==> src/rtl/multiword_add_seq.sv <==
// multiword_add_seq: performs one WORDS x WIDTH-bit addition by time-sharing a
// single external WIDTH-bit combinational adder, one word per cycle, least
// significant word first, with the inter-word carry held in a register.
// Optional feature macro: ADD_SEQ_SUB_EN adds a 'sub' port that turns the
// operation into A - B (two's complement: ~B with a forced carry-in of 1).
module multiword_add_seq #(
    parameter int WIDTH = 32,
    parameter int WORDS = 4
) (
    input  logic                   clk,
    input  logic                   rst,
    input  logic                   start,
    input  logic [WORDS*WIDTH-1:0] A,
    input  logic [WORDS*WIDTH-1:0] B,
    input  logic                   Cin,
`ifdef ADD_SEQ_SUB_EN
    input  logic                   sub,
`endif
    output logic                   busy,
    output logic                   done,
    output logic [WORDS*WIDTH-1:0] Sum,
    output logic                   Cout,
    output logic [WIDTH-1:0]       add_a,
    output logic [WIDTH-1:0]       add_b,
    output logic                   add_cin,
    input  logic [WIDTH-1:0]       add_sum,
    input  logic                   add_cout
);

    localparam int OPW  = WORDS * WIDTH;
    localparam int IDXW = (WORDS > 1) ? $clog2(WORDS) : 1;
    localparam logic [IDXW-1:0] IDX_LAST = IDXW'(WORDS - 1);

    typedef enum logic [1:0] {
        ST_IDLE = 2'd0,
        ST_RUN  = 2'd1,
        ST_DONE = 2'd2
    } state_t;

    state_t            state_q, state_d;
    logic [IDXW-1:0]   idx_q, idx_d;
    logic              carry_q, carry_d;
    logic [OPW-1:0]    a_q, a_d;
    logic [OPW-1:0]    b_q, b_d;
    logic              cin_q, cin_d;
    logic [OPW-1:0]    sum_q, sum_d;
    logic              cout_q, cout_d;

    logic [WIDTH-1:0]  a_word;
    logic [WIDTH-1:0]  b_word;
    logic              sub_eff;

`ifdef ADD_SEQ_SUB_EN
    logic              sub_q, sub_d;

    // Subtract flag is captured together with the operands on accept.
    always_comb begin
        sub_d = sub_q;
        if (state_q == ST_IDLE && start) begin
            sub_d = sub;
        end
    end

    // Subtract flag register.
    always_ff @(posedge clk or posedge rst) begin
        if (rst) begin
            sub_q <= 1'b0;
        end else begin
            sub_q <= sub_d;
        end
    end

    assign sub_eff = sub_q;
`else
    assign sub_eff = 1'b0;
`endif

    // Select the operand words addressed by the current word index.
    always_comb begin
        a_word = '0;
        b_word = '0;
        for (int unsigned k = 0; k < WORDS; k++) begin
            if (idx_q == IDXW'(k)) begin
                a_word = a_q[k*WIDTH +: WIDTH];
                b_word = b_q[k*WIDTH +: WIDTH];
            end
        end
    end

    // Drive the shared adder only while running; zero otherwise.
    always_comb begin
        add_a   = '0;
        add_b   = '0;
        add_cin = 1'b0;
        if (state_q == ST_RUN) begin
            add_a = a_word;
            add_b = sub_eff ? ~b_word : b_word;
            if (idx_q == '0) begin
                add_cin = sub_eff ? 1'b1 : cin_q;
            end else begin
                add_cin = carry_q;
            end
        end
    end

    // Next-state and datapath update for the sequencer.
    always_comb begin
        state_d = state_q;
        idx_d   = idx_q;
        carry_d = carry_q;
        a_d     = a_q;
        b_d     = b_q;
        cin_d   = cin_q;
        sum_d   = sum_q;
        cout_d  = cout_q;
        unique case (state_q)
            ST_IDLE: begin
                if (start) begin
                    a_d     = A;
                    b_d     = B;
                    cin_d   = Cin;
                    sum_d   = '0;
                    cout_d  = 1'b0;
                    idx_d   = '0;
                    state_d = ST_RUN;
                end
            end
            ST_RUN: begin
                for (int unsigned k = 0; k < WORDS; k++) begin
                    if (idx_q == IDXW'(k)) begin
                        sum_d[k*WIDTH +: WIDTH] = add_sum;
                    end
                end
                carry_d = add_cout;
                if (idx_q == IDX_LAST) begin
                    cout_d  = add_cout;
                    idx_d   = '0;
                    state_d = ST_DONE;
                end else begin
                    idx_d = idx_q + IDXW'(1);
                end
            end
            ST_DONE: begin
                state_d = ST_IDLE;
            end
            default: begin
                state_d = ST_IDLE;
            end
        endcase
    end

    // State and datapath registers; reset discards any partial result.
    always_ff @(posedge clk or posedge rst) begin
        if (rst) begin
            state_q <= ST_IDLE;
            idx_q   <= '0;
            carry_q <= 1'b0;
            a_q     <= '0;
            b_q     <= '0;
            cin_q   <= 1'b0;
            sum_q   <= '0;
            cout_q  <= 1'b0;
        end else begin
            state_q <= state_d;
            idx_q   <= idx_d;
            carry_q <= carry_d;
            a_q     <= a_d;
            b_q     <= b_d;
            cin_q   <= cin_d;
            sum_q   <= sum_d;
            cout_q  <= cout_d;
        end
    end

    assign busy = (state_q == ST_RUN);
    assign done = (state_q == ST_DONE);
    assign Sum  = sum_q;
    assign Cout = cout_q;

endmodule

==> config.mk <==
export PLATFORM = ihp-sg13g2
export DESIGN_NAME = multiword_add_seq
export DESIGN_NICKNAME = d
export VERILOG_FILES = /design/src/rtl/multiword_add_seq.sv
export SDC_FILE = /design/constraint.sdc
export NUM_CORES = 1
export LEC_CHECK = 0
export BUFFER_PORTS_ARGS = -buffer_cell sg13g2_buf_2
export CAP_MARGIN = 0
export CORE_UTILIZATION = 54
export CTS_CLUSTER_SIZE = 5
export DETAILED_ROUTE_END_ITERATION = 8
export GPL_TIMING_DRIVEN = 0
export PLACE_DENSITY = 0.88
export SETUP_SLACK_MARGIN = 0.4
export SYNTH_ARGS = -nofsm -noshare
export SYNTH_HDL_FRONTEND = slang
export SYNTH_SLANG_ARGS = --single-unit
==> constraint.sdc <==
create_clock -name clk -period 10.9 [get_ports clk]
set_input_delay 1.635 -clock clk [delete_from_list [all_inputs] [get_ports clk]]
set_output_delay 1.635 -clock clk [all_outputs]
set_load 0.05 [all_outputs]
==> results of run 1 <==
layer usage:
layer | wire [um] | vias up | track usage (%)
Metal1 | - | 6201 | -
Metal2 | 46150 | 6514 | 35.66
Metal3 | 39000 | 445 | 22.16
Metal4 | 3599 | 0 | 0.7766
Metal5 | 0 | - | 0
logic make-up (layout without fill, tap and decap cells):
| family | Yosys count | after routing |
|---|---|---|
| flip-flops | 391 | 391 |
| multiplexers | 355 | 355 |
| AND/OR/NAND/NOR | 171 | 171 |
| AO/OA/AOI/OAI | 140 | 140 |
| buffers and inverters | 137 | 881 |
worst max-delay path: stages, from the launching register on:
cell      delay, ns
dfrbpq_1       0.21
nand2b_2       0.19
inv_4          0.05
buf_8          0.08
buf_1          0.20
buf_8          0.14
buf_1          0.24
buf_8          0.15
buf_1          0.29
buf_8          0.16
buf_1          0.21
and2_1         0.18
buf_2          0.17
flip-flops by register name, summed over array words and instances, names as in the netlist:
| name | count |
|---|---|
| Cout | 1 |
| state_q | 2 |
| carry_q | 1 |
| a_q | 128 |
| b_q | 128 |
| Sum | 128 |
| cin_q | 1 |
| idx_q | 2 |
worst paths after layout:
kind	endpoint	slack (ns)	cells after the start
min in group asynchronous	b_q[95]	1.84	4
setup reg to reg	b_q[69]	8.56	10
hold reg to reg	Sum[57]	0.31	1
setup / recovery	add_a[21]	6.59	12
max in group asynchronous	Sum[105]	7.91	8
hold / removal	Sum[57]	0.31	1
cell type report:
type / instances / area, um^2 / share of cell area, %
multi-input combinational: 666 / 11240 / 26.25
sequential: 391 / 19150 / 44.71
inverter: 38 / 212.3 / 0.4955
clock inverter: 1 / 5.443 / 0.01271
clock buffer: 98 / 4402 / 10.27
buffer: 99 / 2255 / 5.264
timing repair buffer: 645 / 5567 / 12.99
power by group:
group | total, mW | internal (mW) | switching (mW)
Clock | 1.82 | 1.29 | 0.530
Combinational | 2.81 | 1.30 | 1.51
Sequential | 3.15 | 2.88 | 0.274
synth_stat cells (all sizes together):
| master | count | area share, % |
|---|---|---|
| and3 | 96 | 3.7 |
| o21ai | 5 | 0.14 |
| buf | 99 | 6.9 |
| a21oi | 35 | 0.97 |
| and2 | 65 | 1.8 |
| a22oi | 3 | 0.099 |
| nor2 | 4 | 0.099 |
| nand2b | 1 | 0.044 |
| dfrbpq | 391 | 58 |
| nand2 | 2 | 0.044 |
| inv | 38 | 0.65 |
| or2 | 1 | 0.028 |
| nor2b | 2 | 0.055 |
| mux4 | 64 | 7.4 |
| a21o | 97 | 3.7 |
| mux2 | 291 | 16 |
per-stage QoR:
step | power, mW | worst slack (ns)
after floorplan | 5.098 | 2.479
after global placement | 5.795 | 0.09788
after detailed placement | 5.902 | 7.022
after CTS | 7.770 | 6.535
after global routing | 8.009 | 6.393
final | 7.787 | 6.587
==> metrics.md, run 1 <==
| Metric | Value |
|---|---|
| Outcome | finished with violations |
| Failing checks | fanout limit |
| CTS Buf Count | 96 |
| Final Cell Area | 42840 um^2 |
| Synth Register Bits | 391 |
| Syn Inst Count | 1194 |
| Simple-Gate Fraction of Synth Area | 5.775% |
| Worst Setup End Kind | output port |
| Max_cap viols | 0 |
| CTS tree | done |
| Routed vias/inst | 6.791 |
| # placed instances | 1839 |
| Largest family of logic cells by synthesized area | multiplexers |
| Fillcell total | 2208 |
| CTS root buf | buf_8 |
| Sequential share of the synthesized area | 58.28% |
| Max-fanout violation count | 1 |
| Final TNS setup | 0 ns |
| CP required | 9.27 ns |
| ANT nets after route | 0 |
| Crit path launch | state_q[1] |
| Netlist cell types | 22 |
| First-pass GRT wire length | 127100 um |
| Number of H-tree levels | 4 |
| Clk buf depth | 3 |
| Port bufs | 488 |
| Crit path launch type | flop |
| Rel. slew slack | 73.25% |
| Final period utilization | 39.57% |
| Area added between synthesis and finish | 30.35% |
| Congestion Overflow GR | 0 |
| RSZ-0062 raised after global routing | no |
| Largest net degree at the start of global routing | 17 |
| Die H | 281.7 um |
| R2r startpoint | state_q[0] |
| Hold buffers post-CTS | 0 |
| Post-cts gate resize count | 0 |
| Core Util, Final | 71.91% |
| Compound-Gate Fraction of Synth Area | 4.952% |
| Number of global-route vias before repair | 14052 |
| Setup Fix Bufs, Post-CTS | 0 |
| Clock sinks | 391 |
| Die ar. | 79360 um^2 |
| Post-placement cell area | 38430 um^2 |
| RD Place Congestion | 0.6081 |
| Final Max Slew Viols | 0 |
| Row cnt | 64 |
| Hold Violations, Final | 0 |
| Most common cell after layout, fill and taps aside | buf_2 |
| Hold Crit Class | reg -> reg |
| Core area | 59570 um^2 |
| # Taps | 0 |
| Final net count | 2230 |
| IO Pins | 489 |
| Reg clk slew, reported paths | 0.02 ns |
| Via count | 13160 |
| Cell Area, Synth | 32870 um^2 |
| Gr usage total | 14.29% |
| Worst path arrival time | 2.68 ns |
| Worst VDD drop | 2.344 mV |
| CP Class | reg -> out |
| DRC viols | 0 |
| Worst-margin pin slew | 0.6708 ns |
| Diode count | 0 |
| Clock Latency Late Sink | 0.40 ns |
| 1st-pass router iterations | 5 |
| Mux share of post-synthesis cell area | 23.48% |
| Setup violators final | 0 |
| Mapped Nets | 1487 |
| Post-synthesis xor/xnor area fraction | 0% |
| DRT iter0 DRCs | 846 |
| Die width | 281.7 um |
| Routed wire length | 88740 um |
| Non-Filler Instances | 1938 |
| LEAKAGE | 1514 nW |
| Clock Skews | 0.008265 ns |
| Maximum clock rate | 231.9 MHz |
| Ys Warns | 1 |
| Detailed placement HPWL | 66840 um |
| Average instance area after synthesis | 27.53 um^2 |
| Hold slack | 0.3056 ns |
| Fin crit period | 4.313 ns |
| Starting density of the core | 55.17% |
| Drt wl/cell | 45.79 um |
| Hold path start | Sum[57] |
| Pwr per Cell Area | 181.8 nW/um^2 |
| Most frequent cells in the layout | buf_2 (516), dfrbpq_1 (391), mux2_1 (291) |
| Fraction of layout instances using a drive strength above 1 | 35.09% |
| Worst-path fanout max | 8 |
| Antenna violations before repair | 0 |
(Power assumes the default switching activity.)
==> run 2: changes to the inputs <==
clock period = 4.2 ns   (was 10.9 ns; I/O delays follow)
==> run 2 against run 1 <==
Compared with the run above:
- the run still ends with fanout limit unresolved
- clock-buffer cell count stayed put
- worst hold slack gained 0.0021 ns
- clock skew fell by 0.00059 ns
- sequential power grew to 2.6 times the previous value
- clock power increased to 2.6 times the previous value
- worst setup slack worse by 5.7 ns
- design area about the same
- non-clock buffer count is the same
- register-to-register slack got worse by 6.7 ns
- critical path depth unchanged
- largest cell class unchanged
- highest routed layer is now Metal5
==> metrics.md, run 2 (synthesis results as in run 1) <==
| Metric | Value |
|---|---|
| Grt peak-use layer | Metal2 |
| Hold Violations, Final | 0 (unchanged) |
| Hold slack | 0.3078 ns (+0.002132 ns) |
| Metal3 usage | 22.54% (+0.38 points) |
| Sw power | 6.083 mW (+160%) |
| Most frequent cells in the layout | buf_2 (516), dfrbpq_1 (391), mux2_1 (291) |
| Clk buf depth | 3 (unchanged) |
| Area added between synthesis and finish | 30.36% (about the same) |
| Drt wl/cell | 46.76 um (+2.1%) |
| Final period utilization | 77.75% |
| Global routing usage on Metal4 | 0.6040% (-0.17 points) |
| Routed vias/inst | 6.835 (+0.66%) |
| CTS root buf | buf_8 |
| Pwr per Cell Area | 473.4 nW/um^2 (+160%) |
| Hold buffers post-CTS | 0 (unchanged) |
| Die H | 281.7 um (unchanged) |
| Congestion Overflow GR | 0 (unchanged) |
| Most common cell after layout, fill and taps aside | buf_2 |
| Clock Latency Late Sink | 0.40 ns (about the same) |
| Fin crit period | 3.266 ns |
| LEAKAGE | 1520 nW (+0.43%) |
| Worst Setup End Kind | output port |
| Global Route Metal2 Usage | 36.32% (+0.66 points) |
| Crit path launch type | flop |
| Worst path arrival time | 2.64 ns (-0.04 ns) |
| Port bufs | 488 (unchanged) |
| Max-fanout violation count | 1 (unchanged) |
| Largest net degree at the start of global routing | 17 (unchanged) |
| CP required | 3.57 ns (-5.70 ns) |
| Number of H-tree levels | 4 (unchanged) |
| Switch share | 29.99% (+0.26 points) |
| 1st-pass router iterations | 4 (-1) |
| # Taps | 0 (unchanged) |
| Antenna violations before repair | 0 (unchanged) |
| Worst-margin pin slew | 0.6968 ns (+0.02595 ns) |
| Row cnt | 64 (unchanged) |
| CTS Buf Count | 96 (unchanged) |
| Comb pwr share | 36.3% (+0.2 points) |
| Die ar. | 79360 um^2 (unchanged) |
| Non-Filler Instances | 1938 (unchanged) |
| Int Power | 14.20 mW (+160%) |
| Max_cap viols | 0 (unchanged) |
| Clock power share | 23.4% (about the same) |
| Rel. slew slack | 72.21% (-1.0 points) |
| Final TNS setup | 0 ns (unchanged) |
| Via count | 13247 (+0.66%) |
| CP Class | reg -> out |
| Core area | 59570 um^2 (unchanged) |
| # placed instances | 1839 (unchanged) |
| Number of global-route vias before repair | 14106 (+0.38%) |
| Setup Fix Bufs, Post-CTS | 0 (unchanged) |
| Routed wire length | 90630 um (+2.1%) |
| RD Place Congestion | 0.6185 (+1.7%) |
| Post-cts gate resize count | 0 (unchanged) |
| Final Max Slew Viols | 0 (unchanged) |
| Clock sinks | 391 (unchanged) |
| Hold Crit Class | reg -> reg |
| CTS tree | done |
| ANT nets after route | 0 (unchanged) |
| DRT iter0 DRCs | 929 (+9.8%) |
| Maximum clock rate | 306.2 MHz |
| DRC viols | 0 (unchanged) |
| Part of the power in registers | 40.3% (-0.2 points) |
| Worst-path fanout max | 8 (unchanged) |
| Diode count | 0 (unchanged) |
| Fraction of layout instances using a drive strength above 1 | 35.14% (+0.052 points) |
| Worst VDD drop | 9.302 mV (+300%) |
| Reg clk slew, reported paths | 0.02 ns (about the same) |
| Clock Skews | 0.007671 ns (-0.0005944 ns) |
| Failing checks | fanout limit |
| Detailed placement HPWL | 66620 um (-0.33%) |
| Final net count | 2230 (unchanged) |
| First-pass GRT wire length | 128400 um (+1.0%) |
| Die width | 281.7 um (unchanged) |
| RSZ-0062 raised after global routing | no |
| Outcome | finished with violations |
| Gr usage total | 14.50% (+0.21 points) |
| IO Pins | 489 (unchanged) |
| Setup violators final | 0 (unchanged) |
| Fillcell total | 2183 (-1.1%) |
| Starting density of the core | 55.17% (unchanged) |
[run 2: cell types whose count changed in the layout (fill, tap and decap cells not counted)]
cell / previous run / this run
inv_1: 38 / 37
inv_4: 1 / 2
[run 2: stage by stage]
stage	cell area, um^2	setup WS, ns	power (mW)	utilization (%)
2_1_floorplan	32870	1.673	13.11	-
3_3_place_gp	37300	0.9042	14.88	62.61
3_5_place_dp	38440	1.372	15.31	64.53
4_1_cts	42850	0.9095	20.21	71.92
5_1_grt	42850	0.7531	20.83	71.92
6_report	42850	0.9344	20.28	71.92
[run 2: routing by layer]
metal | routed length, um | vias to the layer above
Metal1 | - | 6196
Metal2 | 47570 | 6644
Metal3 | 39910 | 401
Metal4 | 3118 | 6
Metal5 | 34 | -
[run 2: cell type report]
class	instances	area [um^2]	area share, %
buffer	99	2255	5.264
clock inverter	1	5.443	0.01270
timing repair buffer	645	5567	12.99
clock buffer	98	4402	10.27
sequential	391	19150	44.71
multi-input combinational	666	11240	26.24
inverter	38	217.7	0.5082
[run 2: power by group through the flow]
stage | sequential [mW] | combinational [mW] | clock, mW
after floorplan | 8.68 | 4.43 | 0
after global placement | 8.10 | 6.78 | 0
after detailed placement | 8.13 | 7.18 | 0
after CTS | 8.16 | 7.33 | 4.72
after global routing | 8.29 | 7.68 | 4.87
final | 8.18 | 7.36 | 4.74
[run 2: worst max-delay path, cell delays in order (launching register included)]
cell      delay, ns
dfrbpq_1       0.21
nand2b_2       0.18
inv_4          0.05
buf_8          0.08
buf_1          0.20
buf_8          0.14
buf_1          0.21
buf_8          0.14
buf_1          0.31
buf_8          0.17
buf_1          0.20
and2_1         0.17
buf_2          0.16
[run 2: path summary, 6_finish.rpt]
check,depth (start not counted),end,slack (ns),from
min in group asynchronous,4,b_q[80],0.81,rst
max in group asynchronous,7,Sum[9],2.55,rst
setup reg to reg,10,b_q[101],1.84,state_q[0]
setup / recovery,12,add_a[14],0.93,state_q[1]
hold / removal,1,Sum[93],0.31,Sum[93]
hold reg to reg,1,Sum[93],0.31,Sum[93]
==> run 3: changes to the inputs <==
ABC_AREA = 1   (was unset)
CORE_UTILIZATION = 55   (was 54)
clock period = 3.2 ns   (was 4.2 ns; I/O delays follow)
==> run 3 against run 2 <==
Compared with the run above:
- the run still ends with fanout limit unresolved
- die area rose by 6.7%
- worst setup slack got worse by 0.40 ns
- area after synthesis rose by 9.7%
- combinational power rose by 30%
- utilization barely moved
- critical endpoint is now add_b[7]
- critical path type unchanged
- highest routed layer unchanged
- synthesized cell count rose by 92%
- cell count rose by 60%
==> metrics.md, run 3 <==
| Metric | Value |
|---|---|
| Core area | 64670 um^2 (+8.6%) |
| Final TNS setup | 0 ns (unchanged) |
| Max_cap viols | 0 (unchanged) |
| Number of H-tree levels | 4 (unchanged) |
| Worst-margin pin slew | 0.6502 ns (-0.04655 ns) |
| Failing checks | fanout limit |
| CTS Buf Count | 96 (unchanged) |
| Maximum clock rate | 375.5 MHz |
| Mux share of post-synthesis cell area | 0% (-23 points) |
| Area of the multi-input gates | 12230 um^2 (+8.7%) |
| # Taps | 0 (unchanged) |
| Die H | 291.0 um (+3.3%) |
| Row cnt | 67 (+4.7%) |
| Congestion Overflow GR | 0 (unchanged) |
| Die ar. | 84710 um^2 (+6.7%) |
| Clock Latency Late Sink | 0.41 ns (about the same) |
| Sw power | 8.893 mW (+46%) |
| Mapped Nets | 2590 (+74%) |
| Average instance area after synthesis | 15.70 um^2 (-43%) |
| Clock sinks | 391 (unchanged) |
| RD Place Congestion | 0.5941 (-3.9%) |
| Outcome | finished with violations |
| Diode count | 0 (unchanged) |
| Rel. slew slack | 74.07% (+1.9 points) |
| Syn Inst Count | 2297 (+92%) |
| Int Power | 17.31 mW (+22%) |
| CTS root buf | buf_8 |
| Most frequent cells in the layout | nand2_1 (674), buf_2 (528), dfrbpq_1 (391) |
| Largest family of logic cells by synthesized area | simple AND/OR/NAND/NOR gates |
| Most numerous cell in the Yosys netlist | nand2_1 |
| Part of the power in registers | 39.8% (-0.5 points) |
| Port bufs | 488 (unchanged) |
| Reg clk slew, reported paths | 0.02 ns (about the same) |
| Post-synthesis xor/xnor area fraction | 0% (unchanged) |
| LEAKAGE | 1590 nW (+4.6%) |
| Clk buf depth | 3 (unchanged) |
| Crit path launch type | flop |
| Fillcell total | 2661 (+22%) |
| Fin crit period | 2.663 ns |
| Area added between synthesis and finish | 28.96% |
| Register area | 19150 um^2 (unchanged) |
| Worst-path fanout max | 8 (unchanged) |
| Netlist cell types | 18 (-18%) |
| Final net count | 3395 (+52%) |
| 1st-pass router iterations | 5 (+1) |
| Cell Area, Synth | 36060 um^2 (+9.7%) |
| Number of global-route vias before repair | 19511 (+38%) |
| Commonest cells in the netlist | nand2_1 (674), dfrbpq_1 (391), inv_1 (261), o21ai_1 (261), nand3_1 (258) |
| Routed wire length | 108500 um (+20%) |
| Worst VDD drop | 9.746 mV (+4.8%) |
| CTS tree | done |
| Simple-Gate Fraction of Synth Area | 27.28% (+22 points) |
| Compound-Gate Fraction of Synth Area | 6.617% (+1.7 points) |
| Fraction of layout instances using a drive strength above 1 | 28.04% (-7.1 points) |
| Clock Skews | 0.005176 ns (-0.002494 ns) |
| Final period utilization | 83.22% |
| First-pass GRT wire length | 157300 um (+22%) |
| Clock power share | 23.7% (+0.3 points) |
| Most common cell after layout, fill and taps aside | nand2_1 |
| ANT nets after route | 0 (unchanged) |
| Die width | 291.0 um (+3.3%) |
| Detailed placement HPWL | 83680 um (+26%) |
| DRC viols | 0 (unchanged) |
| Final Max Slew Viols | 0 (unchanged) |
| Max-fanout violation count | 1 (unchanged) |
| Drt wl/cell | 34.96 um (-25%) |
| Setup Fix Bufs, Post-CTS | 0 (unchanged) |
| Setup violators final | 0 (unchanged) |
| Ys Warns | 1 (unchanged) |
| Power Total | 26.20 mW (+29%) |
| Starting density of the core | 55.75% (+0.58 points) |
| Hold Crit Class | in -> reg |
| CP Class | reg -> out |
| Hold Violations, Final | 0 (unchanged) |
| Post-synth top area share | 53.12% (-5.2 points) |
| Switch share | 33.94% (+4.0 points) |
| Hold buffers post-CTS | 0 (unchanged) |
| Synth Flop Type | dfrbpq_1 |
| Sequential share of the synthesized area | 53.12% (-5.2 points) |
| Antenna violations before repair | 0 (unchanged) |
| RSZ-0062 raised after global routing | no |
| Worst Setup End Kind | output port |
| Dominant cell type by area after synthesis | dfrbpq_1 |
| IO Pins | 489 (unchanged) |
| DRT iter0 DRCs | 2057 (+120%) |
| CP required | 2.72 ns (-0.85 ns) |
| Worst path arrival time | 2.18 ns (-0.46 ns) |
| Largest net degree at the start of global routing | 17 (unchanged) |
| Synth top area cells | dfrbpq_1 (53%), nand2_1 (14%), o21ai_1 (6.6%), nand3_1 (6.5%), inv_1 (3.9%) |
| Via count | 19885 (+50%) |
| Routed vias/inst | 6.408 (-6.2%) |
| Comb pwr share | 36.5% (+0.2 points) |
| Gr usage total | 16.35% (+1.9 points) |
| Synth Register Bits | 391 (unchanged) |
| Pwr per Cell Area | 563.5 nW/um^2 (+19%) |
run 3: cell count changes after synthesis, moves of 97 or more:
cell	previous run	this run
inv_1	37	261
mux2_1	291	0
a21o_1	97	0
nand2_1	2	674
nand3_1	0	258
o21ai_1	5	261
nor2_1	3	131
run 3: through the flow:
stage / utilization [%] / cells / hold slack (ns) / worst slack (ns) / instance area (um^2)
2_1_floorplan: - / 2297 / 0.2670 / 0.8225 / 36060
3_3_place_gp: 62.61 / 2785 / 0.2753 / 0.0008100 / 40490
3_5_place_dp: 65.07 / 3004 / 0.2793 / 0.5254 / 42080
4_1_cts: 71.89 / 3103 / 0.2025 / 0.4901 / 46500
5_1_grt: 71.90 / 3103 / 0.1984 / 0.4233 / 46500
6_report: 71.90 / 3103 / 0.2495 / 0.5370 / 46500
run 3: what timing repair did:
action | 4_1_cts | 5_1_grt
pin swaps | 0 | 0
gates resized for setup | 5 | 2
endpoints found under the setup margin | 42 | 2
run 3: area by class of cell:
class	count	area share, %
repair buffers	707	12.96
clock inverters	1	0.01171
inverters	265	3.160
clock buffers	98	9.466
flip-flops and latches	391	41.19
multi-input cells	1474	26.29
plain buffers	167	6.914
run 3: critical path, cell delays in order, from the launching register on:
cell	delay, ns
dfrbpq_1	0.19
buf_8	0.09
buf_2	0.16
nand2_2	0.09
buf_8	0.10
buf_8	0.08
buf_2	0.15
buf_8	0.11
buf_2	0.17
buf_4	0.13
buf_2	0.15
nor2_1	0.17
buf_2	0.19
run 3: logic make-up after synthesis:
group,Yosys count
flip-flops,391
buffers and inverters,432
AND/OR/NAND/NOR,1211
AO/OA/AOI/OAI,263
run 3: power groups by stage:
stage / logic [mW] / registers (mW) / clock network (mW)
floorplan: 5.30 / 11.1 / 0
finish: 9.57 / 10.4 / 6.20
detailed placement: 9.26 / 10.4 / 0
global placement: 8.50 / 10.4 / 0
CTS: 9.45 / 10.4 / 6.18
global route: 10.2 / 10.5 / 6.38
run 3: final timing paths:
path | slack [ns] | start | end | depth (start not counted)
hold / removal | 0.25 | A[41] | a_q[41] | 3
setup / recovery | 0.54 | state_q[0] | add_b[7] | 12
setup reg to reg | 0.80 | state_q[0] | b_q[16] | 12
hold reg to reg | 0.29 | Sum[68] | Sum[68] | 2
max in group asynchronous | 1.43 | rst | Sum[110] | 8
min in group asynchronous | 0.65 | rst | b_q[91] | 4
run 3: metal layers:
layer	track usage (%)	vias up	routed length, um
Metal5	0.2233	-	760
Metal4	1.647	57	10390
Metal3	24.95	1355	47080
Metal2	40.26	9333	50270
Metal1	-	9140	-
